This design was run with a modified .lib file in place of the original IHP SG13G2 PDK's. Gate delays, capacitances and power were changed (see the excerpt below), so these are not the results of the original IHP SG13G2. The PDK's .lef, .gds and wire RC files are unchanged.

[config.mk]
export PLATFORM = ihp-sg13g2
export DESIGN_NAME = hazard_scoreboard
export DESIGN_NICKNAME = d
export VERILOG_FILES = /design/src/rtl/hazard_pkg.sv /design/src/rtl/sb_countdown.sv /design/src/rtl/hazard_scoreboard.sv
export SDC_FILE = /design/constraint.sdc
export NUM_CORES = 1
export LEC_CHECK = 0
export BUFFER_PORTS_ARGS = -buffer_cell sg13g2_buf_2
export CORE_UTILIZATION = 55
export DETAILED_ROUTE_END_ITERATION = 7
export LIB_FILES = /design/modified/sg13g2_stdcell_typ_1p20V_25C.lib
export PLACE_DENSITY_LB_ADDON = 0.3
export SYNTH_ARGS = -nofsm -noshare
export SYNTH_HDL_FRONTEND = slang
export SYNTH_HIERARCHICAL = 1
export SYNTH_SLANG_ARGS = --single-unit
[constraint.sdc]
create_clock -name i_clk -period 3.9 [get_ports i_clk]
set_clock_uncertainty 0.15 [all_clocks]
set_input_delay 0 -clock i_clk [delete_from_list [all_inputs] [get_ports i_clk]]
set_output_delay 0 -clock i_clk [all_outputs]
set_load 0.02 [all_outputs]
[src/rtl/hazard_pkg.sv]
// Shared definitions for the decode-stage hazard scoreboard:
// op-class encodings, stall-cause bit positions, latency select.
package hazard_pkg;

    typedef enum logic [1:0] {
        OP_ALU  = 2'b00,
        OP_LOAD = 2'b01,
        OP_MUL  = 2'b10,
        OP_RSVD = 2'b11
    } op_class_e;

    localparam int CAUSE_RAW    = 0;
    localparam int CAUSE_WAW    = 1;
    localparam int CAUSE_STRUCT = 2;

    // Reserved class falls back to ALU latency.
    function automatic int unsigned lat_sel(
        input op_class_e   op,
        input int unsigned alu,
        input int unsigned ld,
        input int unsigned mul
    );
        case (op)
            OP_MUL:  return mul;
            OP_LOAD: return ld;
            default: return alu;
        endcase
    endfunction

endpackage

[src/rtl/sb_countdown.sv]
// Saturating down-counter with synchronous load and reset.
// Ports: i_clk, i_rst_n, i_load, i_load_val -> o_cnt.
module sb_countdown #(
    parameter int CNT_W = 3
) (
    input  logic             i_clk,
    input  logic             i_rst_n,
    input  logic             i_load,
    input  logic [CNT_W-1:0] i_load_val,
    output logic [CNT_W-1:0] o_cnt
);

    logic [CNT_W-1:0] cnt_q;
    logic [CNT_W-1:0] cnt_d;

    // Load wins over the decrement.
    always_comb begin
        cnt_d = cnt_q;
        if (i_load) begin
            cnt_d = i_load_val;
        end else if (cnt_q != '0) begin
            cnt_d = cnt_q - CNT_W'(1);
        end
    end

    always_ff @(posedge i_clk) begin
        if (!i_rst_n) begin
            cnt_q <= '0;
        end else begin
            cnt_q <= cnt_d;
        end
    end

    assign o_cnt = cnt_q;

endmodule

[src/rtl/hazard_scoreboard.sv]
// Per-register countdown scoreboard: RAW/WAW/structural stall
// decision for ID, issue strobe and saturating stall counter.
// Ports: i_clk, i_rst_n, ID operand/dest/class inputs, i_flush,
// i_stat_clr -> o_stall, o_issue, o_stall_cause, o_stall_cycles.
module hazard_scoreboard #(
    parameter int NREG     = 32,
    parameter int REG_W    = 5,
    parameter int CNT_W    = 3,
    parameter int ALU_LAT  = 1,
    parameter int LOAD_LAT = 2,
    parameter int MUL_LAT  = 4,
    parameter int EX_SLACK = 1,
    parameter int ID_SLACK = 0,
    parameter int STAT_W   = 16
) (
    input  logic              i_clk,
    input  logic              i_rst_n,
    input  logic              i_id_valid,
    input  logic [REG_W-1:0]  i_rs,
    input  logic [REG_W-1:0]  i_rt,
    input  logic              i_rs_used,
    input  logic              i_rt_used,
    input  logic              i_rs_use_id,
    input  logic              i_rt_use_id,
    input  logic [REG_W-1:0]  i_rd,
    input  logic              i_rd_write,
    input  logic [1:0]        i_op_class,
    input  logic              i_flush,
    input  logic              i_stat_clr,
    output logic              o_stall,
    output logic              o_issue,
    output logic [2:0]        o_stall_cause,
    output logic [STAT_W-1:0] o_stall_cycles
);

    import hazard_pkg::*;

    localparam int LAT_MAX = (2 ** CNT_W) - 1;

    if (ALU_LAT < 1 || ALU_LAT > LAT_MAX) begin : g_bad_alu
        $error("ALU_LAT out of range for CNT_W");
    end
    if (LOAD_LAT < 1 || LOAD_LAT > LAT_MAX) begin : g_bad_load
        $error("LOAD_LAT out of range for CNT_W");
    end
    if (MUL_LAT < 1 || MUL_LAT > LAT_MAX) begin : g_bad_mul
        $error("MUL_LAT out of range for CNT_W");
    end
    if (REG_W != $clog2(NREG)) begin : g_bad_regw
        $error("REG_W must equal clog2(NREG)");
    end

    localparam logic [CNT_W-1:0] EX_SL   = CNT_W'(EX_SLACK);
    localparam logic [CNT_W-1:0] ID_SL   = CNT_W'(ID_SLACK);
    localparam logic [CNT_W-1:0] MUL_OCC = CNT_W'(MUL_LAT - 1);

    op_class_e        op;
    logic [CNT_W-1:0] lat;
    logic [CNT_W-1:0] tmr_q [NREG];
    logic [CNT_W-1:0] mul_busy_q;
    logic [STAT_W-1:0] stat_q;
    logic [STAT_W-1:0] stat_d;

    logic [CNT_W-1:0] rs_lim;
    logic [CNT_W-1:0] rt_lim;
    logic raw_rs;
    logic raw_rt;
    logic raw;
    logic waw;
    logic strh;
    logic hazard;
    logic go;
    logic rd_load;

    assign op  = op_class_e'(i_op_class);
    assign lat = CNT_W'(lat_sel(op, ALU_LAT, LOAD_LAT, MUL_LAT));

    assign rs_lim = i_rs_use_id ? ID_SL : EX_SL;
    assign rt_lim = i_rt_use_id ? ID_SL : EX_SL;

    assign raw_rs = i_rs_used && (i_rs != '0) && (tmr_q[i_rs] > rs_lim);
    assign raw_rt = i_rt_used && (i_rt != '0) && (tmr_q[i_rt] > rt_lim);
    assign raw    = raw_rs | raw_rt;

    // Equal remaining time is fine: the new write lands no earlier.
    assign waw  = i_rd_write && (i_rd != '0) && (tmr_q[i_rd] > lat);
    assign strh = (op == OP_MUL) && (mul_busy_q != '0);

    assign hazard = raw | waw | strh;

    // Reset forces the decision outputs low.
    assign go      = i_rst_n & i_id_valid & ~i_flush;
    assign o_stall = go & hazard;
    assign o_issue = go & ~hazard;

    always_comb begin
        o_stall_cause               = '0;
        o_stall_cause[CAUSE_RAW]    = o_stall & raw;
        o_stall_cause[CAUSE_WAW]    = o_stall & waw;
        o_stall_cause[CAUSE_STRUCT] = o_stall & strh;
    end

    assign rd_load = o_issue & i_rd_write & (i_rd != '0);

    assign tmr_q[0] = '0;

    for (genvar r = 1; r < NREG; r++) begin : g_tmr
        sb_countdown #(
            .CNT_W(CNT_W)
        ) u_tmr (
            .i_clk      (i_clk),
            .i_rst_n    (i_rst_n),
            .i_load     (rd_load && (i_rd == REG_W'(r))),
            .i_load_val (lat),
            .o_cnt      (tmr_q[r])
        );
    end

    sb_countdown #(
        .CNT_W(CNT_W)
    ) u_mul_busy (
        .i_clk      (i_clk),
        .i_rst_n    (i_rst_n),
        .i_load     (o_issue && (op == OP_MUL)),
        .i_load_val (MUL_OCC),
        .o_cnt      (mul_busy_q)
    );

    always_comb begin
        stat_d = stat_q;
        if (i_stat_clr) begin
            stat_d = '0;
        end else if (o_stall && (stat_q != '1)) begin
            stat_d = stat_q + STAT_W'(1);
        end
    end

    always_ff @(posedge i_clk) begin
        if (!i_rst_n) begin
            stat_q <= '0;
        end else begin
            stat_q <= stat_d;
        end
    end

    assign o_stall_cycles = stat_q;

endmodule

[ihp-sg13g2_excerpts/config.mk]
# Some lines of ihp-sg13g2/config.mk
# The design's config.mk overrides what is set with ?=.
export DONT_USE_CELLS += \
sg13g2_lgcp_1 \
sg13g2_sighold \
sg13g2_slgcp_1 \
sg13g2_dfrbp_2
export MIN_ROUTING_LAYER    ?= Metal2
export MAX_ROUTING_LAYER    ?= Metal5
[ihp-sg13g2_excerpts/tech.lef]
# Some lines of ihp-sg13g2/lef/sg13g2_tech.lef
LAYER Metal1
  TYPE ROUTING ;
  DIRECTION HORIZONTAL ;
  PITCH 0.42 ;
  WIDTH 0.16 ;
END Metal1
LAYER Metal2
  TYPE ROUTING ;
  DIRECTION VERTICAL ;
  PITCH 0.48 ;
  WIDTH 0.20 ;
END Metal2
LAYER Metal3
  TYPE ROUTING ;
  DIRECTION HORIZONTAL ;
  PITCH 0.42 ;
  WIDTH 0.20 ;
END Metal3
LAYER Metal4
  TYPE ROUTING ;
  DIRECTION VERTICAL ;
  PITCH 0.48 ;
  WIDTH 0.20 ;
END Metal4
LAYER Metal5
  TYPE ROUTING ;
  DIRECTION HORIZONTAL ;
  PITCH 0.42 ;
  WIDTH 0.20 ;
END Metal5
# Some lines of ihp-sg13g2/lef/sg13g2_stdcell.lef
SITE CoreSite
  CLASS CORE ;
  SIZE 0.48 BY 3.78 ;
END CoreSite
[ihp-sg13g2_excerpts/setRC.tcl]
# Some lines of ihp-sg13g2/setRC.tcl
# kohm/um and pF/um, for estimates until the routed wires are extracted.
set_layer_rc -layer Metal2 -resistance 2.53519E-03 -capacitance 1.69121E-04
set_layer_rc -layer Metal3 -resistance 1.54329E-03 -capacitance 1.82832E-04
set_layer_rc -layer Metal4 -resistance 6.31424E-04 -capacitance 1.66454E-04
set_layer_rc -layer Metal5 -resistance 6.84051E-04 -capacitance 8.57431E-05
set_wire_rc -signal -resistance 2.07259E-03 -capacitance 1.73072E-04
set_wire_rc -clock -resistance 2.48603E-03 -capacitance 1.44812E-04
[ihp-sg13g2_excerpts/modified/cells.lib]
/* modified .lib (not the original values) */
/* Excerpt of the modified library that the flow read. It holds, for a selection of cell families,
   the type with the most total area after synthesis (run 1). It also covers part of the worst setup
   path after layout (run 1). Delay tables are given for some arcs of that path, cut to the rows and
   columns near its slews and loads. Of an arc's conditions, only those that set its delay on the
   path are kept. Further tables are examples, with their first few index points only. Other cells,
   attributes and tables are omitted. */
/* /design/modified/sg13g2_stdcell_typ_1p20V_25C.lib (modified) */
library (sg13g2_stdcell_typ_1p20V_25C) {
  delay_model : table_lookup;
  capacitive_load_unit (1,pf);
  leakage_power_unit : "1pW";
  time_unit : "1ns";
  voltage_unit : "1V";
  nom_voltage : 1.2;
  power_lut_template (POWER_7x7ds1) {
    variable_1 : input_transition_time;
    variable_2 : total_output_net_capacitance;
  }
  lu_table_template (TIMING_DELAY_7x7ds1) {
    variable_1 : input_net_transition;
    variable_2 : total_output_net_capacitance;
  }
  power_lut_template (passive_POWER_7x1ds1) {
    variable_1 : input_transition_time;
  }
  cell (sg13g2_a21oi_1) {
    area : 9.072;
    cell_leakage_power : 225.52;
    pin (Y) {
      direction : "output";
      function : "!((A1*A2)+B1)";
    }
    pin (A1) {
      direction : "input";
      capacitance : 0.00220016;
    }
    pin (A2) {
      direction : "input";
      capacitance : 0.00222613;
    }
    pin (B1) {
      direction : "input";
      capacitance : 0.00210115;
    }
  }
  cell (sg13g2_a22oi_1) {
    area : 10.8486;
    pin (Y) {
      direction : "output";
      function : "!((A1*A2)+(B1*B2))";
      timing () {
        related_pin : "A1";
        timing_sense : negative_unate;
        timing_type : combinational;
        when : "(A2 * B1)";
        cell_fall (TIMING_DELAY_7x7ds1) {
          index_1 ("0.3294, 0.6408");
          index_2 ("0.001, 0.0234");
          values ( \
            "0.14519, 0.323428", \
            "0.191698, 0.427303" \
          );
        }
      }
    }
    pin (A1) {
      direction : "input";
      capacitance : 0.00226564;
    }
    pin (A2) {
      direction : "input";
      capacitance : 0.00225985;
    }
    pin (B1) {
      direction : "input";
      capacitance : 0.00221765;
    }
    pin (B2) {
      direction : "input";
      capacitance : 0.00220123;
    }
  }
  cell (sg13g2_and2_1) {
    area : 9.072;
    cell_leakage_power : 238.065;
    pin (X) {
      direction : "output";
      function : "(A*B)";
      timing () {
        related_pin : "A";
        timing_sense : positive_unate;
        timing_type : combinational;
        cell_rise (TIMING_DELAY_7x7ds1) {
          index_1 ("0.0186, 0.0966");
          index_2 ("0.001, 0.0234");
          values ( \
            "0.0689494, 0.140485", \
            "0.102427, 0.174975" \
          );
        }
      }
    }
    pin (A) {
      direction : "input";
      capacitance : 0.00177979;
    }
    pin (B) {
      direction : "input";
      capacitance : 0.00177528;
    }
  }
  cell (sg13g2_buf_1) {
    area : 7.2576;
    cell_leakage_power : 159.96;
    pin (X) {
      direction : "output";
      function : "A";
    }
    pin (A) {
      direction : "input";
      capacitance : 0.00181071;
    }
  }
  cell (sg13g2_buf_2) {
    area : 9.072;
    pin (X) {
      direction : "output";
      function : "A";
      timing () {
        related_pin : "A";
        timing_sense : positive_unate;
        timing_type : combinational;
        cell_fall (TIMING_DELAY_7x7ds1) {
          index_1 ("0.174, 0.3294");
          index_2 ("0.0468, 0.078");
          values ( \
            "0.202639, 0.241198", \
            "0.244506, 0.283002" \
          );
        }
      }
    }
    pin (A) {
      direction : "input";
      capacitance : 0.00209541;
    }
  }
  cell (sg13g2_dfrbpq_1) {
    area : 48.9888;
    cell_leakage_power : 587.093;
    pin (Q) {
      direction : "output";
      function : "IQ";
      timing () {
        related_pin : "CLK";
        timing_sense : non_unate;
        timing_type : rising_edge;
        cell_fall (TIMING_DELAY_7x7ds1) {
          index_1 ("0.0186, 0.0966");
          index_2 ("0.0234, 0.039, 0.0648");
          values ( \
            "0.188206, 0.219358, 0.270773", \
            "0.222168, 0.253443, 0.304831" \
          );
        }
      }
    }
    pin (CLK) {
      direction : "input";
      capacitance : 0.00276968;
      internal_power () {
        rise_power (passive_POWER_7x1ds1) {
          index_1 ("0.0186, 0.0966, 0.174");
          values ( \
            "0.0121515, 0.0117266, 0.0117556" \
          );
        }
      }
    }
    pin (D) {
      direction : "input";
      capacitance : 0.00141962;
    }
    pin (RESET_B) {
      direction : "input";
      capacitance : 0.00508666;
    }
    ff (IQ,IQN) {
      clear : "RESET_B'";
      clocked_on : "CLK";
      next_state : "D";
    }
  }
  cell (sg13g2_inv_1) {
    area : 5.4432;
    cell_leakage_power : 81.9042;
    pin (Y) {
      direction : "output";
      function : "!(A)";
      timing () {
        related_pin : "A";
        timing_sense : negative_unate;
        timing_type : combinational;
        cell_rise (TIMING_DELAY_7x7ds1) {
          index_1 ("0.0186, 0.0966, 0.174");
          index_2 ("0.001, 0.0234, 0.039");
          values ( \
            "0.0226212, 0.0933866, 0.140951", \
            "0.0438167, 0.140117, 0.189576", \
            "0.0544052, 0.177133, 0.232361" \
          );
        }
      }
    }
    pin (A) {
      direction : "input";
      capacitance : 0.00217926;
    }
  }
  cell (sg13g2_mux4_1) {
    area : 38.1024;
    cell_leakage_power : 878.803;
    pin (X) {
      direction : "output";
      function : "(A0*(!S0*!S1))+(A1*(S0*!S1))+(A2*(!S0*S1))+(A3*(S0*S1))";
      timing () {
        related_pin : "A2";
        timing_sense : positive_unate;
        timing_type : combinational;
        cell_fall (TIMING_DELAY_7x7ds1) {
          index_1 ("0.0186, 0.0966");
          index_2 ("0.001, 0.0234");
          values ( \
            "0.197065, 0.291082", \
            "0.234122, 0.328151" \
          );
        }
      }
      internal_power () {
        related_pin : "S1";
        rise_power (POWER_7x7ds1) {
          index_1 ("0.0186, 0.0966");
          index_2 ("0.001, 0.0234");
          values ( \
            "0.00699028, 0.00727153", \
            "0.00726608, 0.00760673" \
          );
        }
      }
    }
    pin (A0) {
      direction : "input";
      capacitance : 0.00247634;
    }
    pin (A1) {
      direction : "input";
      capacitance : 0.00245617;
    }
    pin (A2) {
      direction : "input";
      capacitance : 0.00247513;
    }
    pin (A3) {
      direction : "input";
      capacitance : 0.0025301;
    }
    pin (S0) {
      direction : "input";
      capacitance : 0.00734141;
    }
    pin (S1) {
      direction : "input";
      capacitance : 0.00446606;
    }
  }
  cell (sg13g2_nand2_1) {
    area : 7.2576;
    cell_leakage_power : 115.369;
    pin (Y) {
      direction : "output";
      function : "!(A*B)";
    }
    pin (A) {
      direction : "input";
      capacitance : 0.00204901;
    }
    pin (B) {
      direction : "input";
      capacitance : 0.00211447;
    }
  }
  cell (sg13g2_nand3_1) {
    area : 9.072;
    pin (Y) {
      direction : "output";
      function : "!(A*B*C)";
      timing () {
        related_pin : "C";
        timing_sense : negative_unate;
        timing_type : combinational;
        cell_fall (TIMING_DELAY_7x7ds1) {
          index_1 ("0.0966, 0.174, 0.3294, 0.6408");
          index_2 ("0.001, 0.0234");
          values ( \
            "0.0845508, 0.228238", \
            "0.101887, 0.255187", \
            "0.125714, 0.301338", \
            "0.156804, 0.377777" \
          );
        }
      }
    }
    pin (A) {
      direction : "input";
      capacitance : 0.00204464;
    }
    pin (B) {
      direction : "input";
      capacitance : 0.00213674;
    }
    pin (C) {
      direction : "input";
      capacitance : 0.00211521;
    }
  }
  cell (sg13g2_nor2_1) {
    area : 7.2576;
    cell_leakage_power : 124.385;
    pin (Y) {
      direction : "output";
      function : "!(A+B)";
    }
    pin (A) {
      direction : "input";
      capacitance : 0.00310149;
    }
    pin (B) {
      direction : "input";
      capacitance : 0.00297744;
    }
  }
  cell (sg13g2_nor2b_1) {
    area : 9.072;
    pin (Y) {
      direction : "output";
      function : "!(A+!B_N)";
      timing () {
        related_pin : "A";
        timing_sense : negative_unate;
        timing_type : combinational;
        cell_rise (TIMING_DELAY_7x7ds1) {
          index_1 ("0.0966, 0.174");
          index_2 ("0.001, 0.0234, 0.039");
          values ( \
            "0.0687398, 0.239965, 0.346499", \
            "0.0833272, 0.279426, 0.387641" \
          );
        }
      }
    }
    pin (A) {
      direction : "input";
      capacitance : 0.00298195;
    }
    pin (B_N) {
      direction : "input";
      capacitance : 0.00231125;
    }
  }
  cell (sg13g2_o21ai_1) {
    area : 9.072;
    cell_leakage_power : 157.034;
    pin (Y) {
      direction : "output";
      function : "!((A1+A2)*B1)";
      timing () {
        related_pin : "B1";
        timing_sense : negative_unate;
        timing_type : combinational;
        when : "(!A1 * A2)";
        cell_rise (TIMING_DELAY_7x7ds1) {
          index_1 ("0.0186, 0.0966");
          index_2 ("0.001, 0.0234, 0.039");
          values ( \
            "0.0264734, 0.104902, 0.157713", \
            "0.0504919, 0.148729, 0.202688" \
          );
        }
      }
      internal_power () {
        related_pin : "B1";
        rise_power (POWER_7x7ds1) {
          index_1 ("0.0186, 0.0966, 0.174");
          index_2 ("0.001, 0.0234");
          values ( \
            "0.00207137, 0.00269951", \
            "0.00188378, 0.00241082", \
            "0.00206514, 0.0022339" \
          );
        }
      }
    }
    pin (A1) {
      direction : "input";
      capacitance : 0.0023938;
    }
    pin (A2) {
      direction : "input";
      capacitance : 0.00237183;
    }
    pin (B1) {
      direction : "input";
      capacitance : 0.00227884;
    }
  }
  cell (sg13g2_or2_1) {
    area : 9.072;
    cell_leakage_power : 255.067;
    pin (X) {
      direction : "output";
      function : "(A+B)";
    }
    pin (A) {
      direction : "input";
      capacitance : 0.00199969;
    }
    pin (B) {
      direction : "input";
      capacitance : 0.00186067;
    }
  }
  cell (sg13g2_or3_1) {
    area : 12.7008;
    pin (X) {
      direction : "output";
      function : "(A+B+C)";
      timing () {
        related_pin : "B";
        timing_sense : positive_unate;
        timing_type : combinational;
        cell_fall (TIMING_DELAY_7x7ds1) {
          index_1 ("0.0966, 0.174, 0.3294");
          index_2 ("0.001, 0.0234");
          values ( \
            "0.193777, 0.287093", \
            "0.21969, 0.314967", \
            "0.259341, 0.358744" \
          );
        }
      }
    }
    pin (A) {
      direction : "input";
      capacitance : 0.00210133;
    }
    pin (B) {
      direction : "input";
      capacitance : 0.00204738;
    }
    pin (C) {
      direction : "input";
      capacitance : 0.00194649;
    }
  }
  cell (sg13g2_tiehi) {
    area : 7.2576;
    cell_leakage_power : 65.6147;
    pin (L_HI) {
      direction : "output";
      function : "1";
    }
  }
}
The following results are with the modified .lib, not the original.
Word level (Yosys, flattened, before mapping)
Index checks and enable logic that the tools add are counted.
W data, S select, Z words.

storage, ports and cells
  input port bits = 27
  flip-flop bits (word level) = 112
  output and inout bits = 21

cells by class
  $add $sub $neg = 33
  mux-type cells = 76
  bitwise logic cells = 18
  magnitude comparators = 6
  reduce and logical (&&, ||, !) cells = 109
  equal/unequal tests = 34

operator list
  kind                     count
  $mux W3                  68
  $reduce_bool A3 Y1       32
  $sub A3 B1 Y3 const B    32
  $eq A5 B5 Y1 const B     16
  $reduce_bool A2 Y1       32
  $bmux W3 S5              3
  $eq A5 B4 Y1 const B     8
  $logic_and A1 B1 Y1      40
  $eq A5 B3 Y1 const B     4
  $ge A6 B6 Y1 const B     3
  $not A5 Y6               3
  $add A16 B1 Y16 const B  1
  $ne A16 B16 Y1 const B   1
  $reduce_bool A5 Y1       3
  $eq A5 B2 Y1 const B     2
  $and A1 B1 Y1            9
  $gt A3 B1 Y1             2
  $pmux W3 S2              1
  $eq A5 B1 Y1 const B     1
  $mux W2                  2
  $reduce_or A2 Y1         2
  $gt A3 B3 Y1             1
  $not A1 Y1               3
  $or A1 B1 Y1             3
  other kinds (3)          4

Logic depth before layout (Yosys ltp)
Gate-level depths: netlist (run 1).

  depth in word-level cells = 15
  depth in mapped cells = 16
  depth with buffers taken out = 12

Modules after synthesis
Netlist (run 1), hierarchy kept.

by module, submodules not included
  module             area each (µm²)  times used  cells an instance
  sb_countdown       272.1            32          18
  hazard_scoreboard  6524.2           1           464

Least setup slack after synthesis (run 1)
OpenSTA, ideal clock, no wires.

  kind = in2reg
  from = input port i_rd[0]
  to = register g_tmr[20].u_tmr.cnt_q[0]
  path slack = 1.554 ns
  data arrival time = 2.079 ns
  stages = 13
  data required time = 3.633 ns
  cell sequence = buf_4 -> buf_16 -> buf_8 -> mux4_1 -> mux4_1 -> o21ai_1 -> a21oi_1 -> nor4_2 -> nand3_1 -> buf_4 -> nor4_1 -> a22oi_1 -> nor2b_1

between the ends
  longest elaborated chain between the ends = 14
  elaborated cells on any way between the ends = 18
  classes of those cells = order compare: 1; eq/ne: 1; mux: 4; bitwise: 7; reduce/logical: 5

ends and longest elaborated chain
  element                                               line                      RTL
  start: declaration                                    hazard_scoreboard.sv:25   input logic [REG_W-1:0] i_rd,
  $not A5 Y6 (implied by the code)                      hazard_scoreboard.sv:86   assign waw = i_rd_write && (i_rd != '0) && (tmr_q[i_rd] > lat);
  $bmux W3 S5                                           hazard_scoreboard.sv:86
  $mux W3 (implied by the code) (2 in a row)            hazard_scoreboard.sv:86
  $gt A3 B3 Y1                                          hazard_scoreboard.sv:86
  $logic_and A1 B1 Y1                                   hazard_scoreboard.sv:86
  $or A1 B1 Y1 (2 in a row)                             hazard_scoreboard.sv:89   assign hazard = raw | waw | strh;
  $not A1 Y1                                            hazard_scoreboard.sv:94   assign o_issue = go & ~hazard;
  $and A1 B1 Y1                                         hazard_scoreboard.sv:94
  $and A1 B1 Y1 (2 in a row)                            hazard_scoreboard.sv:103  assign rd_load = o_issue & i_rd_write & (i_rd != '0);
  $logic_and A1 B1 Y1 *                                 hazard_scoreboard.sv:113  .i_load (rd_load && (i_rd == REG_W'(r))),
  $mux W3 / $reduce_bool A2 Y1 (equally long branches)  --
  end signal: assignment                                sb_countdown.sv:30        cnt_q <= cnt_d;
  end: declaration                                      sb_countdown.sv:13        logic [CNT_W-1:0] cnt_q;

Mark *: on every way between the ends. The rest lies on a longest branch, timed or not. The select of a mux whose other input is x is not followed.
A chain may end at the register's enable or synchronous reset.

Final worst setup path (run 1)
  from = register g_tmr[9].u_tmr.cnt_q[2]
  to = register g_tmr[20].u_tmr.cnt_q[0]

between the ends
  longest elaborated chain between the ends = 14
  elaborated cells on any way between the ends = 25
  classes of those cells = order compare: 3; mux: 10; bitwise: 7; reduce/logical: 5

ends and longest elaborated chain
  element                                               line                                              RTL
  start: declaration                                    sb_countdown.sv:13
  start signal: assignment                              sb_countdown.sv:30
  $bmux W3 S5 (on tied branches)                        hazard_scoreboard.sv:81, hazard_scoreboard.sv:82
  $mux W3 (on tied branches) (2 in a row)               hazard_scoreboard.sv:81, hazard_scoreboard.sv:82
  $gt A3 B1 Y1 (on tied branches)                       hazard_scoreboard.sv:81, hazard_scoreboard.sv:82
  $logic_and A1 B1 Y1 (on tied branches)                hazard_scoreboard.sv:81, hazard_scoreboard.sv:82
  $or A1 B1 Y1                                          hazard_scoreboard.sv:83                           assign raw = raw_rs | raw_rt;
  $or A1 B1 Y1 * (2 in a row)                           hazard_scoreboard.sv:89
  $not A1 Y1 *                                          hazard_scoreboard.sv:94
  $and A1 B1 Y1 *                                       hazard_scoreboard.sv:94
  $and A1 B1 Y1 * (2 in a row)                          hazard_scoreboard.sv:103
  $logic_and A1 B1 Y1 *                                 hazard_scoreboard.sv:113
  $mux W3 / $reduce_bool A2 Y1 (equally long branches)  --

Marks and branches as above.

Cells and area after synthesis (run 1), for the excerpt's cell types
cells by type
  cell type                      count  area (µm²)
  dfrbpq_1                       112    5486.7
  mux4_1                         37     1409.8
  o21ai_1                        111    1007.0
  a21oi_1                        92     834.6
  nor2_1                         109    791.1
  nand2_1                        91     660.4
  and2_1                         62     562.5
  or2_1                          52     471.7
  a22oi_1                        41     444.8
  nor2b_1                        40     362.9
  inv_1                          49     266.7
  tiehi                          33     239.5
  buf_1                          31     225.0
  nand3_1                        16     145.2
  buf_2                          7      63.5
  or3_1                          4      50.8
  types not in the excerpt (17)  153    2209.9
  total                          1040   15232.2

Worst setup path after layout (run 1), arc by arc
Extracted parasitics: loads include the wires, and delays are computed at the effective capacitance, not at the whole load.

start of the path
  kind = reg2reg
  launch clock arrival = 0.3086 ns

arc by arc
  cell type  timing arc  edge in and out  wire delay to the input (ns)  slew at the input (ns)  load (pF)  arc delay (ns)
  dfrbpq_1   CLK->Q      rise->fall       0.0000                        0.0320                  0.0415     0.2292
  or3_1      B->X        fall->fall       0.0018                        0.1192                  0.0030     0.2095
  mux4_1     A2->X       fall->fall       0.0000                        0.0428                  0.0096     0.2444
  o21ai_1    B1->Y       fall->rise       0.0001                        0.0694                  0.0049     0.0579
  a221oi_1   A1->Y       rise->fall       0.0000                        0.0888                  0.0064     0.1266
  or3_1      C->X        fall->fall       0.0001                        0.1062                  0.0136     0.2314
  a221oi_1   B2->Y       fall->rise       0.0003                        0.0821                  0.0139     0.2865
  nand3_1    C->Y        rise->fall       0.0002                        0.2707                  0.0139     0.2127
  buf_2      A->X        fall->fall       0.0000                        0.2158                  0.0493     0.2163
  nor4_1     C->Y        fall->rise       0.0015                        0.0950                  0.0207     0.4217
  a22oi_1    A1->Y       rise->fall       0.0002                        0.5697                  0.0036     0.2071
  nor2b_1    A->Y        fall->rise       0.0000                        0.1529                  0.0017     0.0849

end of the path
  data arrival time = 2.8412 ns
  data required time = 3.9356 ns
  path slack = 1.0945 ns

The following results are with the modified .lib, not the original.
==> results by group, run 1 <==
Global routing
  • Global-route wire length before repair: 51200 µm
  • GRT Residual Overflow: 0
  • Gr usage total: 10.9%
  • Vias in the first global route: 7741
  • Largest net degree at the start of global routing: 17
  • Initial antenna violation count: 0

Finish
  • Layout area overhead: 12.0%
  • Commonest non-fill, non-tap cells in the layout: tiehi, dfrbpq_1, o21ai_1, nor2_1, a21oi_1
  • Layout cell share with drive strength beyond 1: 7.84%
  • # nets final: 1240
  • Antenna diode count: 0
  • Most common cell after layout, fill and taps aside: tiehi

Clock tree
  • TritonCTS Sinks: 112
  • Post-CTS sizing: 0
  • H-tree Lvls: 4
  • Clock-pin transition on the worst setup and hold timing paths: 0.03 ns
  • Clock latency on the worst-skew pair: 0.32 ns
  • CTS root buf: buf_8
  • Num CTS Buffers: 17
  • CTS Buffer Depth: 2
  • Hold buffer count at CTS: 4
  • TritonCTS clock tree: done
  • Setup repair bufs after CTS: 0

Timing
  • RSZ-0062 raised after global routing: no
  • Final Critical Period: 2.81 ns
  • Max-fanout violation count: 1
  • Setup TNS: 0 ns
  • Worst slew pin tran: 0.675 ns
  • Final Slew Violations: 0
  • Slew HR: 73.1%
  • Final worst-path cycle share: 71.9%
  • Final setup vio count: 0
  • Fmax: 0.356 GHz
  • Final count of hold timing violations: 0
  • Hold_ws: 0.0827 ns

Setup path
  • Max stage delay on crit path: 0.42 ns
  • Reg2reg start: g_tmr[9].u_tmr/o_cnt[2]$_SDFFE_PN0P_
  • Worst Path Required: 3.94 ns
  • Crit Path Class: reg -> reg
  • Critical Path End: g_tmr[20].u_tmr/o_cnt[0]$_SDFFE_PN0P_
  • Crit path arrival time: 2.84 ns
  • Worst reg2reg path depth: 11
  • Worst Setup Start Kind: flop
  • Critical path origin: g_tmr[9].u_tmr/o_cnt[2]$_SDFFE_PN0P_
  • Reg-to-reg slack, setup: 1.09 ns
  • Worst-path fanout max: 8
  • Critical Path End Type: flop
  • Slowest stage cell, crit path: nor4_1
  • Critical path cell sequence: or3_1 > mux4_1 > o21ai_1 > a221oi_1 > or3_1 > a221oi_1 > nand3_1 > buf_2 > nor4_1 > a22oi_1 > nor2b_1
  • FF-to-FF End: g_tmr[20].u_tmr/o_cnt[0]$_SDFFE_PN0P_

Die
  • Ports: 48
  • Core area: 0.0270 mm²
  • Die height: 201 µm
  • Initial Util: 56.4%
  • Row count: 43
  • TAP cells: 0
  • Die X: 201 µm
  • DIE AREA: 0.0406 mm²

Yosys
  • Ys Warns: 35
  • Post-Syn Area: 0.0152 mm²
  • Sequential share of the synthesized area: 36.0%
  • Synthesized flop and latch total: 112
  • Cells after Synth: 1040
  • Synthesized area per cell: 14.6 µm²
  • Synth cell types: 33

Route
  • WL per Instance: 26.7 µm
  • Vias: 7942
  • Post-route ant nets: 0
  • Final wirelength: 32300 µm
  • Drt pass-1 iters: 5
  • Post-route DRC: 0
  • Post-DR vias/cell: 6.56
  • Initial DRC count: 664

Pwr
  • Switch share: 15.0%
  • Flop pwr share: 60.6%
  • VDD IR max: 4.34 mV
  • PD cells: 166 mW/mm²
  • Clock group share of total power: 32.6%
  • NetSw: 0.423 mW
  • Total internal power: 2.40 mW
  • Combinational share of power: 6.8%
  • P_leak: 862 nW
  • Total power: 2.82 mW

Hold path
  • Min-Delay Path Class: in -> reg
  • WHS Path Cells: 6

Placed design
  • IO buf count: 47
  • Post-DP HPWL: 24600 µm
  • RePlAce Congestion: 0.528

Flow run
  • Total of max-cap violations: 0

Status
  • Status: complete, but fails checks
  • Violated checks: max-fanout violations
worst max-delay path: cells and delay by family, from the launching register on:
kind                   cells  cell delay, ns
DFF                        1            0.23
and+or+nand+nor            5            1.15
AOI/OAI and AO/OA          4            0.69
buffers and inverters      1            0.22
muxes                      1            0.24
sequential cells by signal, summed over array words and instances, names as in the netlist:
name,cells
g_tmr.u_tmr/o_cnt,93
u_mul_busy/o_cnt,3
o_stall_cycles,16
Yosys cell counts:
master | count | area, µm²
or2_1 | 52 | 472
and2_1 | 62 | 562
o21ai_1 | 111 | 1010
mux2_1 | 31 | 562
mux4_1 | 37 | 1410
tiehi | 33 | 240
dfrbpq_1 | 112 | 5490
nor3_2 | 28 | 457
a21o_1 | 9 | 114
a22oi_1 | 41 | 445
or4_1 | 2 | 29.0
and3_1 | 5 | 63.5
or3_1 | 4 | 50.8
nand4_1 | 8 | 87.1
inv_1 | 49 | 267
nand3b_1 | 1 | 12.7
a221oi_1 | 13 | 189
buf_1 | 31 | 225
nor4_1 | 7 | 76.2
buf_16 | 1 | 45.4
nor4_2 | 1 | 21.8
nand2_1 | 91 | 660
nand2b_1 | 15 | 136
buf_2 | 7 | 63.5
buf_8 | 5 | 118
nor2_1 | 109 | 791
and4_1 | 6 | 87.1
nand3_1 | 16 | 145
nor2b_1 | 40 | 363
buf_4 | 4 | 58.1
nor3_1 | 16 | 145
tielo | 1 | 7.26
a21oi_1 | 92 | 835
area by class of cell:
cell class,count,area [µm²]
clock buffer,17,749
multi-input combinational,797,8720
inverter,49,267
timing repair buffer,121,1000
fill,1425,9930
sequential,112,5490
tie,115,835
worst min path at each step:
stage	start	end	slack (ns)
3_3_place_gp	o_stall_cycles[8]$_SDFFE_PP0P_	o_stall_cycles[8]	0.12
6_report	i_id_valid	o_stall_cycles[13]$_SDFFE_PP0P_	0.08
3_5_place_dp	o_stall_cycles[8]$_SDFFE_PP0P_	o_stall_cycles[8]	0.11
2_1_floorplan	i_rst_n	g_tmr[10].u_tmr/o_cnt[1]$_SDFFE_PN0P_	-0.07
4_1_cts	i_id_valid	o_stall_cycles[13]$_SDFFE_PP0P_	0.04
5_1_grt	i_op_class[0]	g_tmr[2].u_tmr/o_cnt[1]$_SDFFE_PN0P_	0.09
per-stage QoR:
stage / worst slack, ns / std cells / utilization [%] / cell area, µm²
3_3_place_gp: 0.973 / 1190 / 60.2 / 16200
2_1_floorplan: 1.55 / 1121 / - / 15800
5_1_grt: 0.885 / 1211 / 63.2 / 17100
4_1_cts: 1.13 / 1211 / 63.2 / 17100
3_5_place_dp: 0.918 / 1190 / 60.2 / 16200
6_report: 1.09 / 1211 / 63.2 / 17100
cells by family (layout without fill, tap and decap cells):
| family | count (synthesis) | after routing | synth area share (%) |
|---|---|---|---|
| muxes | 68 | 68 | 12.9 |
| and+or+nand+nor | 463 | 463 | 27.3 |
| other | 34 | 115 | 1.62 |
| buffers and inverters | 97 | 187 | 5.10 |
| AOI/OAI and AO/OA | 266 | 266 | 17.0 |
| DFF | 112 | 112 | 36.0 |
power by group through the flow:
stage	clock (mW)	combinational [mW]	sequential, mW
2_1_floorplan	0	0.133	1.73
3_3_place_gp	0	0.184	1.73
3_5_place_dp	0	0.185	1.73
4_1_cts	0.936	0.188	1.71
5_1_grt	0.975	0.208	1.71
6_report	0.921	0.193	1.71
routing by layer:
metal   wire length, µm  track usage, %
Metal3            13900            16.6
Metal2            15900            27.6
Metal4             2410           0.673
Metal5              120          0.0616
(Power assumes the default switching activity.)
==> inputs of run 2 (changes only) <==
ABC_AREA = 1   (was unset)
clock period = 2.7 ns   (was 3.9 ns; I/O delays follow)
The following results are with the modified .lib, not the original.
==> run 2 against run 1 <==
Compared with the run above:
- flip-flop and latch count did not move
- combinational power rose to 2.9 times the previous value
- largest cell class unchanged
- the run still ends with max-fanout violations unresolved
- design area rose by 14%
- synthesized cell count rose by 53%
- die area rose by 14%
- non-clock buffer count fell by 4
- via count rose by 24%
- area after synthesis rose by 17%
- wire length rose by 19%
- critical endpoint is now g_tmr[25].u_tmr/o_cnt[1]$_SDFFE_PN0P_
- clock power rose by 44%
- highest routed layer unchanged
- sequential power rose by 58%
- first-iteration DRC count fell by 13%
==> results by group, run 2 <==
Setup path
  • Slowest stage cell, crit path: nor2_1
  • Reg2reg start: g_tmr[5].u_tmr/o_cnt[1]$_SDFFE_PN0P_
  • Critical path cell sequence: nor2_1 > inv_1 > nand2_1 > nand2_1 > nor2_1 > nand3_1 > nand2_1 > nand2_1 > nand2_1 > nand2_1 > nand3_1 > nand3_1 > inv_1 > nand2_2 > inv_4 > nand3_1 > inv_2 > nand2_2 > buf_1 > nor2_1 > nor2_2 > nand2_2 > nand3_1 > nor2b_1
  • Max stage delay on crit path: 0.24 ns (-0.18 ns)
  • Worst reg2reg path depth: 24 (+13)
  • Crit Path Class: reg -> reg
  • Critical Path End Type: flop
  • Crit path arrival time: 2.54 ns (-0.30 ns)
  • Worst-path fanout max: 7 (-1)
  • Reg-to-reg slack, setup: 0.21 ns (-0.88 ns)
  • Most used cell, CP: nand2_1
  • WP buf/inv: 5 (+4)
  • Crit path max-delay family: simple AND/OR/NAND/NOR gates
  • FF-to-FF End: g_tmr[25].u_tmr/o_cnt[1]$_SDFFE_PN0P_
  • Worst Setup Start Kind: flop
  • Worst Path Required: 2.75 ns (-1.19 ns)

Yosys
  • Synth area leaders: dfrbpq_1, nand2_1, nand3_1
  • Synth cell types: 28 (-15%)
  • Ys Warns: 35 (unchanged)
  • Synth top area share: 30.9% (-5.1 points)
  • Cells after Synth: 1587 (+53%)
  • Synthesized area per cell: 11.2 µm² (-24%)
  • Main flop type after synthesis: dfrbpq_1
  • Largest area contributor in the netlist: dfrbpq_1
  • Synthesized flop and latch total: 112 (unchanged)
  • Commonest cells post-synth: nand2_1, inv_1, nand3_1
  • Post-Syn Area: 0.0177 mm² (+17%)
  • Most instantiated library cell after synthesis: nand2_1
  • Sequential share of the synthesized area: 30.9% (-5.1 points)

Timing
  • Final Critical Period: 2.49 ns (-0.315 ns)
  • Final worst-path cycle share: 92.2% (+20 points)
  • Max-fanout violation count: 1 (unchanged)
  • Final count of hold timing violations: 0 (unchanged)
  • RSZ-0062 raised after global routing: no
  • Hold_ws: 0.0500 ns (-0.0327 ns)
  • Slew HR: 86.8% (+14 points)
  • Worst slew pin tran: 0.332 ns (-0.343 ns)
  • Final Slew Violations: 0 (unchanged)
  • Setup TNS: 0 ns (unchanged)
  • Final setup vio count: 0 (unchanged)
  • Fmax: 0.402 GHz (+13%)

Die
  • TAP cells: 0 (unchanged)
  • Row count: 47 (+9.3%)
  • Initial Util: 55.8% (-0.63 points)
  • Die height: 215 µm (+6.6%)
  • Die X: 215 µm (+6.6%)
  • Ports: 48 (unchanged)
  • DIE AREA: 0.0461 mm² (+14%)
  • Core area: 0.0318 mm² (+18%)

Global routing
  • Initial antenna violation count: 0 (unchanged)
  • Global-route wire length before repair: 59700 µm (+17%)
  • Gr usage total: 11.1% (+0.20 points)
  • GRT Residual Overflow: 0 (unchanged)
  • Largest net degree at the start of global routing: 17 (unchanged)
  • Vias in the first global route: 9405 (+21%)

Status
  • Violated checks: max-fanout violations
  • Status: complete, but fails checks

Clock tree
  • CTS Buffer Depth: 2 (unchanged)
  • CTS root buf: buf_8
  • Clock-pin transition on the worst setup and hold timing paths: 0.03 ns (about the same)
  • H-tree Lvls: 4 (unchanged)
  • Clock latency on the worst-skew pair: 0.31 ns (about the same)
  • TritonCTS Sinks: 112 (unchanged)
  • TritonCTS clock tree: done
  • Num CTS Buffers: 17 (unchanged)

Route
  • Metal4 WL post-DR: 2840 µm (+18%)
  • Drt pass-1 iters: 5 (unchanged)
  • Post-DR vias/cell: 5.56 (-15%)
  • Post-route ant nets: 0 (unchanged)
  • Post-route DRC: 0 (unchanged)
  • Wire length on Metal2: 18500 µm (+17%)
  • Vias: 9842 (+24%)
  • Initial DRC count: 578 (-13%)
  • DR WL Metal3: 16900 µm (+21%)
  • WL per Instance: 21.7 µm (-19%)
  • Final wirelength: 38400 µm (+19%)

Finish
  • Commonest non-fill, non-tap cells in the layout: nand2_1, inv_1, nand3_1, o21ai_1, tiehi
  • Max FFs per register: 93 (unchanged)
  • Fin util: 61.1% (-2.1 points)
  • Layout area overhead: 9.51%
  • Multi-input logic area: 0.00939 mm² (+7.6%)
  • Post-route cell area: 0.0194 mm² (+14%)
  • Layout cell share with drive strength beyond 1: 16.6% (+8.7 points)
  • # nets final: 1799 (+45%)
  • Antenna diode count: 0 (unchanged)
  • Most common cell after layout, fill and taps aside: nand2_1
  • FILL cells: 1889 (+33%)
  • Sequential cell area: 0.00549 mm² (unchanged)

Pwr
  • PD cells: 236 mW/mm² (+43%)
  • Total internal power: 3.72 mW (+55%)
  • Switch share: 18.9% (+3.9 points)
  • Flop pwr share: 58.8% (-1.8 points)
  • VDD IR max: 20.4 mV (+370%)
  • Clock group share of total power: 28.9% (-3.7 points)
  • P_leak: 1000 nW (+17%)
  • Total power: 4.59 mW (+63%)
  • NetSw: 0.867 mW (+110%)
  • Combinational share of power: 12.3% (+5.5 points)

Hold path
  • WHS Path Cells: 7 (+1)
  • Hold path start: i_id_valid
  • Hold endpoint: o_stall_cycles[13]$_SDFFE_PP0P_
  • Min-Delay Path Class: in -> reg

Flow run
  • Total of max-cap violations: 0 (unchanged)

Placed design
  • IO buf count: 47 (unchanged)
  • RePlAce Congestion: 0.523 (-1.1%)
  • Post-DP HPWL: 30600 µm (+24%)
  • Area post-placement: 0.0186 mm² (+14%)
==> run 2: cell types whose count changed after synthesis, sizes merged, moves of 24 or more <==
cell / previous run / this run
mux2: 31 / 0
or2: 52 / 0
a21oi: 92 / 41
nand2: 91 / 465
a22oi: 41 / 0
mux4: 37 / 0
nor3: 44 / 1
nor2: 109 / 157
nand2b: 15 / 49
inv: 49 / 313
nand3: 16 / 193
and2: 62 / 0
o21ai: 111 / 135
==> run 2: tightest hold or removal path, stage by stage <==
cell      delay [ns]
buf_2           0.06
nand3b_1        0.06
inv_1           0.11
nand2_2         0.10
o21ai_1         0.07
inv_1           0.04
nor2_1          0.04
==> run 2: logic make-up after synthesis <==
group	count (synthesis)	share of synthesized area, %
buffers and inverters	345	15.0
DFF	112	30.9
and+or+nand+nor	917	43.5
xor gates and xnor gates	2	0.164
AOI/OAI and AO/OA	177	9.07
other	34	1.39
==> run 2: worst max path at each step <==
stage	end	slack, ns	depth (start not counted)	from
after floorplan	g_tmr[18].u_tmr/o_cnt[0]$_SDFFE_PN0P_	0.24	22	i_op_class[0]
after global placement	g_tmr[11].u_tmr/o_cnt[1]$_SDFFE_PN0P_	0.1	25	i_rd[1]
after detailed placement	g_tmr[11].u_tmr/o_cnt[0]$_SDFFE_PN0P_	0.05	26	i_rd[0]
after CTS	g_tmr[11].u_tmr/o_cnt[0]$_SDFFE_PN0P_	0.11	24	g_tmr[5].u_tmr/o_cnt[1]$_SDFFE_PN0P_
after global routing	g_tmr[27].u_tmr/o_cnt[0]$_SDFFE_PN0P_	0.005	24	g_tmr[5].u_tmr/o_cnt[1]$_SDFFE_PN0P_
final	g_tmr[25].u_tmr/o_cnt[1]$_SDFFE_PN0P_	0.21	24	g_tmr[5].u_tmr/o_cnt[1]$_SDFFE_PN0P_
==> run 2: area by class of cell <==
| type | count | share of cell area [%] |
|---|---|---|
| clock buffer | 17 | 3.86 |
| sequential | 112 | 28.2 |
| timing repair buffer | 117 | 5.01 |
| multi-input combinational | 1096 | 48.3 |
| inverter | 313 | 10.3 |
| tie | 115 | 4.29 |
==> run 2: per-layer routing <==
metal | GRT usage (%) | part of all wire (%)
Metal5 | 0.0538 | 0.25
Metal4 | 0.433 | 7.4
Metal2 | 26.9 | 48
Metal3 | 18.1 | 44
==> run 2: through the flow <==
step,instances,worst slack [ns]
CTS,1769,0.113
finish,1770,0.210
global route,1770,0.00542
detailed placement,1749,0.0494
global placement,1749,0.0998
floorplan,1668,0.237
==> run 2: power groups by stage <==
stage | clock network [mW] | registers (mW) | logic (mW)
after floorplan | 0 | 2.69 | 0.428
after global placement | 0 | 2.72 | 0.533
after detailed placement | 0 | 2.72 | 0.548
after CTS | 1.36 | 2.70 | 0.554
after global routing | 1.42 | 2.71 | 0.636
final | 1.33 | 2.70 | 0.566
==> run 2: timing repair <==
action | CTS | global route
setup buffers | 0 | 1
hold buffers | 3 | 0
endpoints found under the setup margin | 0 | 33
gates resized for setup | 0 | 11
hold endpoints to repair | 22 | 0
==> inputs of run 3 (changes only) <==
CORE_MARGIN = 20   (was unset)
clock period = 2.74 ns   (was 2.7 ns; I/O delays follow)
The following results are with the modified .lib, not the original.
==> run 3 against run 2 <==
Compared with the run above:
- the run still ends with max-fanout violations unresolved
- highest routed layer unchanged
- first-iteration DRC count is 24% higher
- sequential power is 1% lower
- count of clock-buffer cells in the layout stayed put
- worst hold slack worse by 0.041 ns
- clock power hardly changed
- design area hardly changed
- power is 1.4% lower
- wire length is 1.7% lower
- register-to-register slack better by 0.05 ns
- core utilization is 1.3 points higher
==> results by group, run 3 (synthesis results as in run 2) <==
Global routing
  • Initial antenna violation count: 0 (unchanged)
  • Vias in the first global route: 9496 (+0.97%)
  • Global-route wire length before repair: 59800 µm (+0.11%)
  • Gr usage total: 10.6% (-0.57 points)
  • GRT Residual Overflow: 0 (unchanged)
  • Largest net degree at the start of global routing: 17 (unchanged)

Pwr
  • VDD IR max: 22.5 mV (+11%)
  • PD cells: 233 mW/mm² (-1.4%)
  • P_leak: 959 nW (-4.6%)

Die
  • DIE AREA: 0.0482 mm² (+4.7%)
  • Initial Util: 57.0% (+1.2 points)
  • TAP cells: 0 (unchanged)
  • Row count: 46 (-2.1%)
  • Die height: 220 µm (+2.3%)
  • Core area: 0.0311 mm² (-2.1%)
  • Die X: 220 µm (+2.3%)
  • Ports: 48 (unchanged)

Hold path
  • Hold endpoint: g_tmr[12].u_tmr/o_cnt[1]$_SDFFE_PN0P_
  • WHS Path Cells: 6 (-1)
  • Hold path start: i_op_class[1]
  • Min-Delay Path Class: in -> reg

Clock tree
  • Setup repair bufs after CTS: 0 (unchanged)
  • TritonCTS clock tree: done
  • CTS Buffer Depth: 2 (unchanged)
  • H-tree Lvls: 4 (unchanged)
  • CTS root buf: buf_8
  • Clock latency on the worst-skew pair: 0.32 ns (about the same)
  • Num CTS Buffers: 17 (unchanged)
  • Clock-pin transition on the worst setup and hold timing paths: 0.03 ns (about the same)
  • TritonCTS Sinks: 112 (unchanged)

Placed design
  • RePlAce Congestion: 0.523 (about the same)
  • Post-DP HPWL: 30500 µm (-0.16%)
  • IO buf count: 47 (unchanged)

Finish
  • Antenna diode count: 0 (unchanged)
  • Layout cell share with drive strength beyond 1: 15.9% (-0.66 points)
  • FILL cells: 1830 (-3.1%)
  • Fin util: 62.4% (+1.3 points)
  • # nets final: 1803 (+0.22%)
  • Commonest non-fill, non-tap cells in the layout: nand2_1, inv_1, nand3_1, o21ai_1, tiehi
  • Layout area overhead: 9.46% (about the same)
  • Most common cell after layout, fill and taps aside: nand2_1
  • Max FFs per register: 93 (unchanged)
  • Multi-input logic area: 0.00936 mm² (-0.27%)
  • Sequential cell area: 0.00549 mm² (unchanged)

Route
  • Post-DR vias/cell: 5.56 (about the same)
  • Initial DRC count: 718 (+24%)
  • Final wirelength: 37700 µm (-1.7%)
  • Post-route ant nets: 0 (unchanged)
  • Drt pass-1 iters: 5 (unchanged)
  • Post-route DRC: 0 (unchanged)
  • Vias: 9870 (+0.28%)
  • WL per Instance: 21.3 µm (-1.9%)
  • Wire length on Metal2: 18100 µm (-2.1%)
  • Metal4 WL post-DR: 3060 µm (+7.9%)
  • DR WL Metal3: 16300 µm (-3.7%)

Setup path
  • Worst-path fanout max: 8 (+1)
  • Crit path arrival time: 2.54 ns (about the same)
  • FF-to-FF End: g_tmr[22].u_tmr/o_cnt[0]$_SDFFE_PN0P_
  • Worst Path Required: 2.80 ns (+0.05 ns)
  • Crit Path Class: reg -> reg
  • Worst Setup Start Kind: flop
  • Worst reg2reg path depth: 24 (unchanged)
  • Critical Path End Type: flop
  • Reg2reg start: g_tmr[5].u_tmr/o_cnt[1]$_SDFFE_PN0P_
  • Reg-to-reg slack, setup: 0.26 ns (+0.05 ns)

Timing
  • Slew HR: 86.1% (-0.63 points)
  • RSZ-0062 raised after global routing: yes
  • Fmax: 0.403 GHz (+0.36%)
  • Final setup vio count: 0 (unchanged)
  • Worst slew pin tran: 0.348 ns (+0.0158 ns)
  • Final worst-path cycle share: 90.6% (-1.7 points)
  • Final count of hold timing violations: 0 (unchanged)
  • Setup TNS: 0 ns (unchanged)
  • Final Critical Period: 2.48 ns (-0.00882 ns)
  • Final Slew Violations: 0 (unchanged)
  • Max-fanout violation count: 1 (unchanged)

Status
  • Violated checks: max-fanout violations
  • Status: complete, but fails checks

Flow run
  • Total of max-cap violations: 0 (unchanged)
==> run 3: per-layer routing <==
metal | GRT usage, % | vias up | share of wire, %
Metal5 | 0.130 | - | 0.60
Metal4 | 0.989 | 25 | 8.1
Metal3 | 16.9 | 442 | 43
Metal2 | 25.3 | 4227 | 48
Metal1 | - | 5176 | -
==> run 3: critical path: stages, from the launching register on <==
cell and delay, ns:
dfrbpq_1 0.20, nor2_1 0.16, inv_1 0.06, nand2_1 0.04, nand2_1 0.06, nor2_1 0.06, nand3_1 0.10, nand2_1 0.05
nand2_1 0.05, nand2_1 0.05, nand2_1 0.05, nand3_1 0.07, nand3_1 0.08, inv_1 0.06, nand2_2 0.07, inv_4 0.03
nand3_1 0.07, inv_2 0.05, nand2_2 0.12, buf_1 0.22, nor2_1 0.30, nand2_1 0.10, o21ai_1 0.05, nand3_1 0.10
inv_1 0.04
==> run 3: worst max path at each step <==
stage,from,to,slack [ns],cells after the start
after floorplan,i_op_class[0],g_tmr[18].u_tmr/o_cnt[0]$_SDFFE_PN0P_,0.28,22
after global placement,i_rt[0],g_tmr[17].u_tmr/o_cnt[1]$_SDFFE_PN0P_,0.19,25
after detailed placement,i_rt[0],g_tmr[17].u_tmr/o_cnt[1]$_SDFFE_PN0P_,0.11,25
after CTS,g_tmr[6].u_tmr/o_cnt[1]$_SDFFE_PN0P_,g_tmr[17].u_tmr/o_cnt[1]$_SDFFE_PN0P_,0.29,22
after global routing,g_tmr[6].u_tmr/o_cnt[1]$_SDFFE_PN0P_,g_tmr[22].u_tmr/o_cnt[0]$_SDFFE_PN0P_,-0.02,22
final,g_tmr[5].u_tmr/o_cnt[1]$_SDFFE_PN0P_,g_tmr[22].u_tmr/o_cnt[0]$_SDFFE_PN0P_,0.26,24
==> run 3: repair_timing <==
item	CTS	global route
endpoints found under the hold margin	38	0
setup endpoints to repair	0	2
hold buffers	3	0
gates resized for setup	0	2
==> run 3: through the flow <==
step,setup WS (ns),total power [mW],hold slack [ns],cells,instance area [µm²]
2_1_floorplan,0.277,3.07,-0.0710,1668,18300
3_5_place_dp,0.115,3.22,0.0947,1754,18600
5_1_grt,-0.0181,4.70,0.0347,1774,19400
4_1_cts,0.287,4.55,0.00164,1774,19400
6_report,0.259,4.53,0.00920,1774,19400
3_3_place_gp,0.193,3.21,0.0900,1754,18600
==> run 3: cell type report <==
type | instances | area share, %
flip-flops and latches | 112 | 28.2
inverters | 313 | 10.3
tie cells | 115 | 4.30
multi-input cells | 1096 | 48.2
clock buffers | 17 | 3.86
repair buffers | 121 | 5.10
==> run 3: power breakdown <==
group,internal [mW],switching [mW],total [mW]
Clock,0.865,0.452,1.32
Sequential,2.57,0.0933,2.66
Combinational,0.239,0.311,0.550
Total,3.67,0.856,4.53
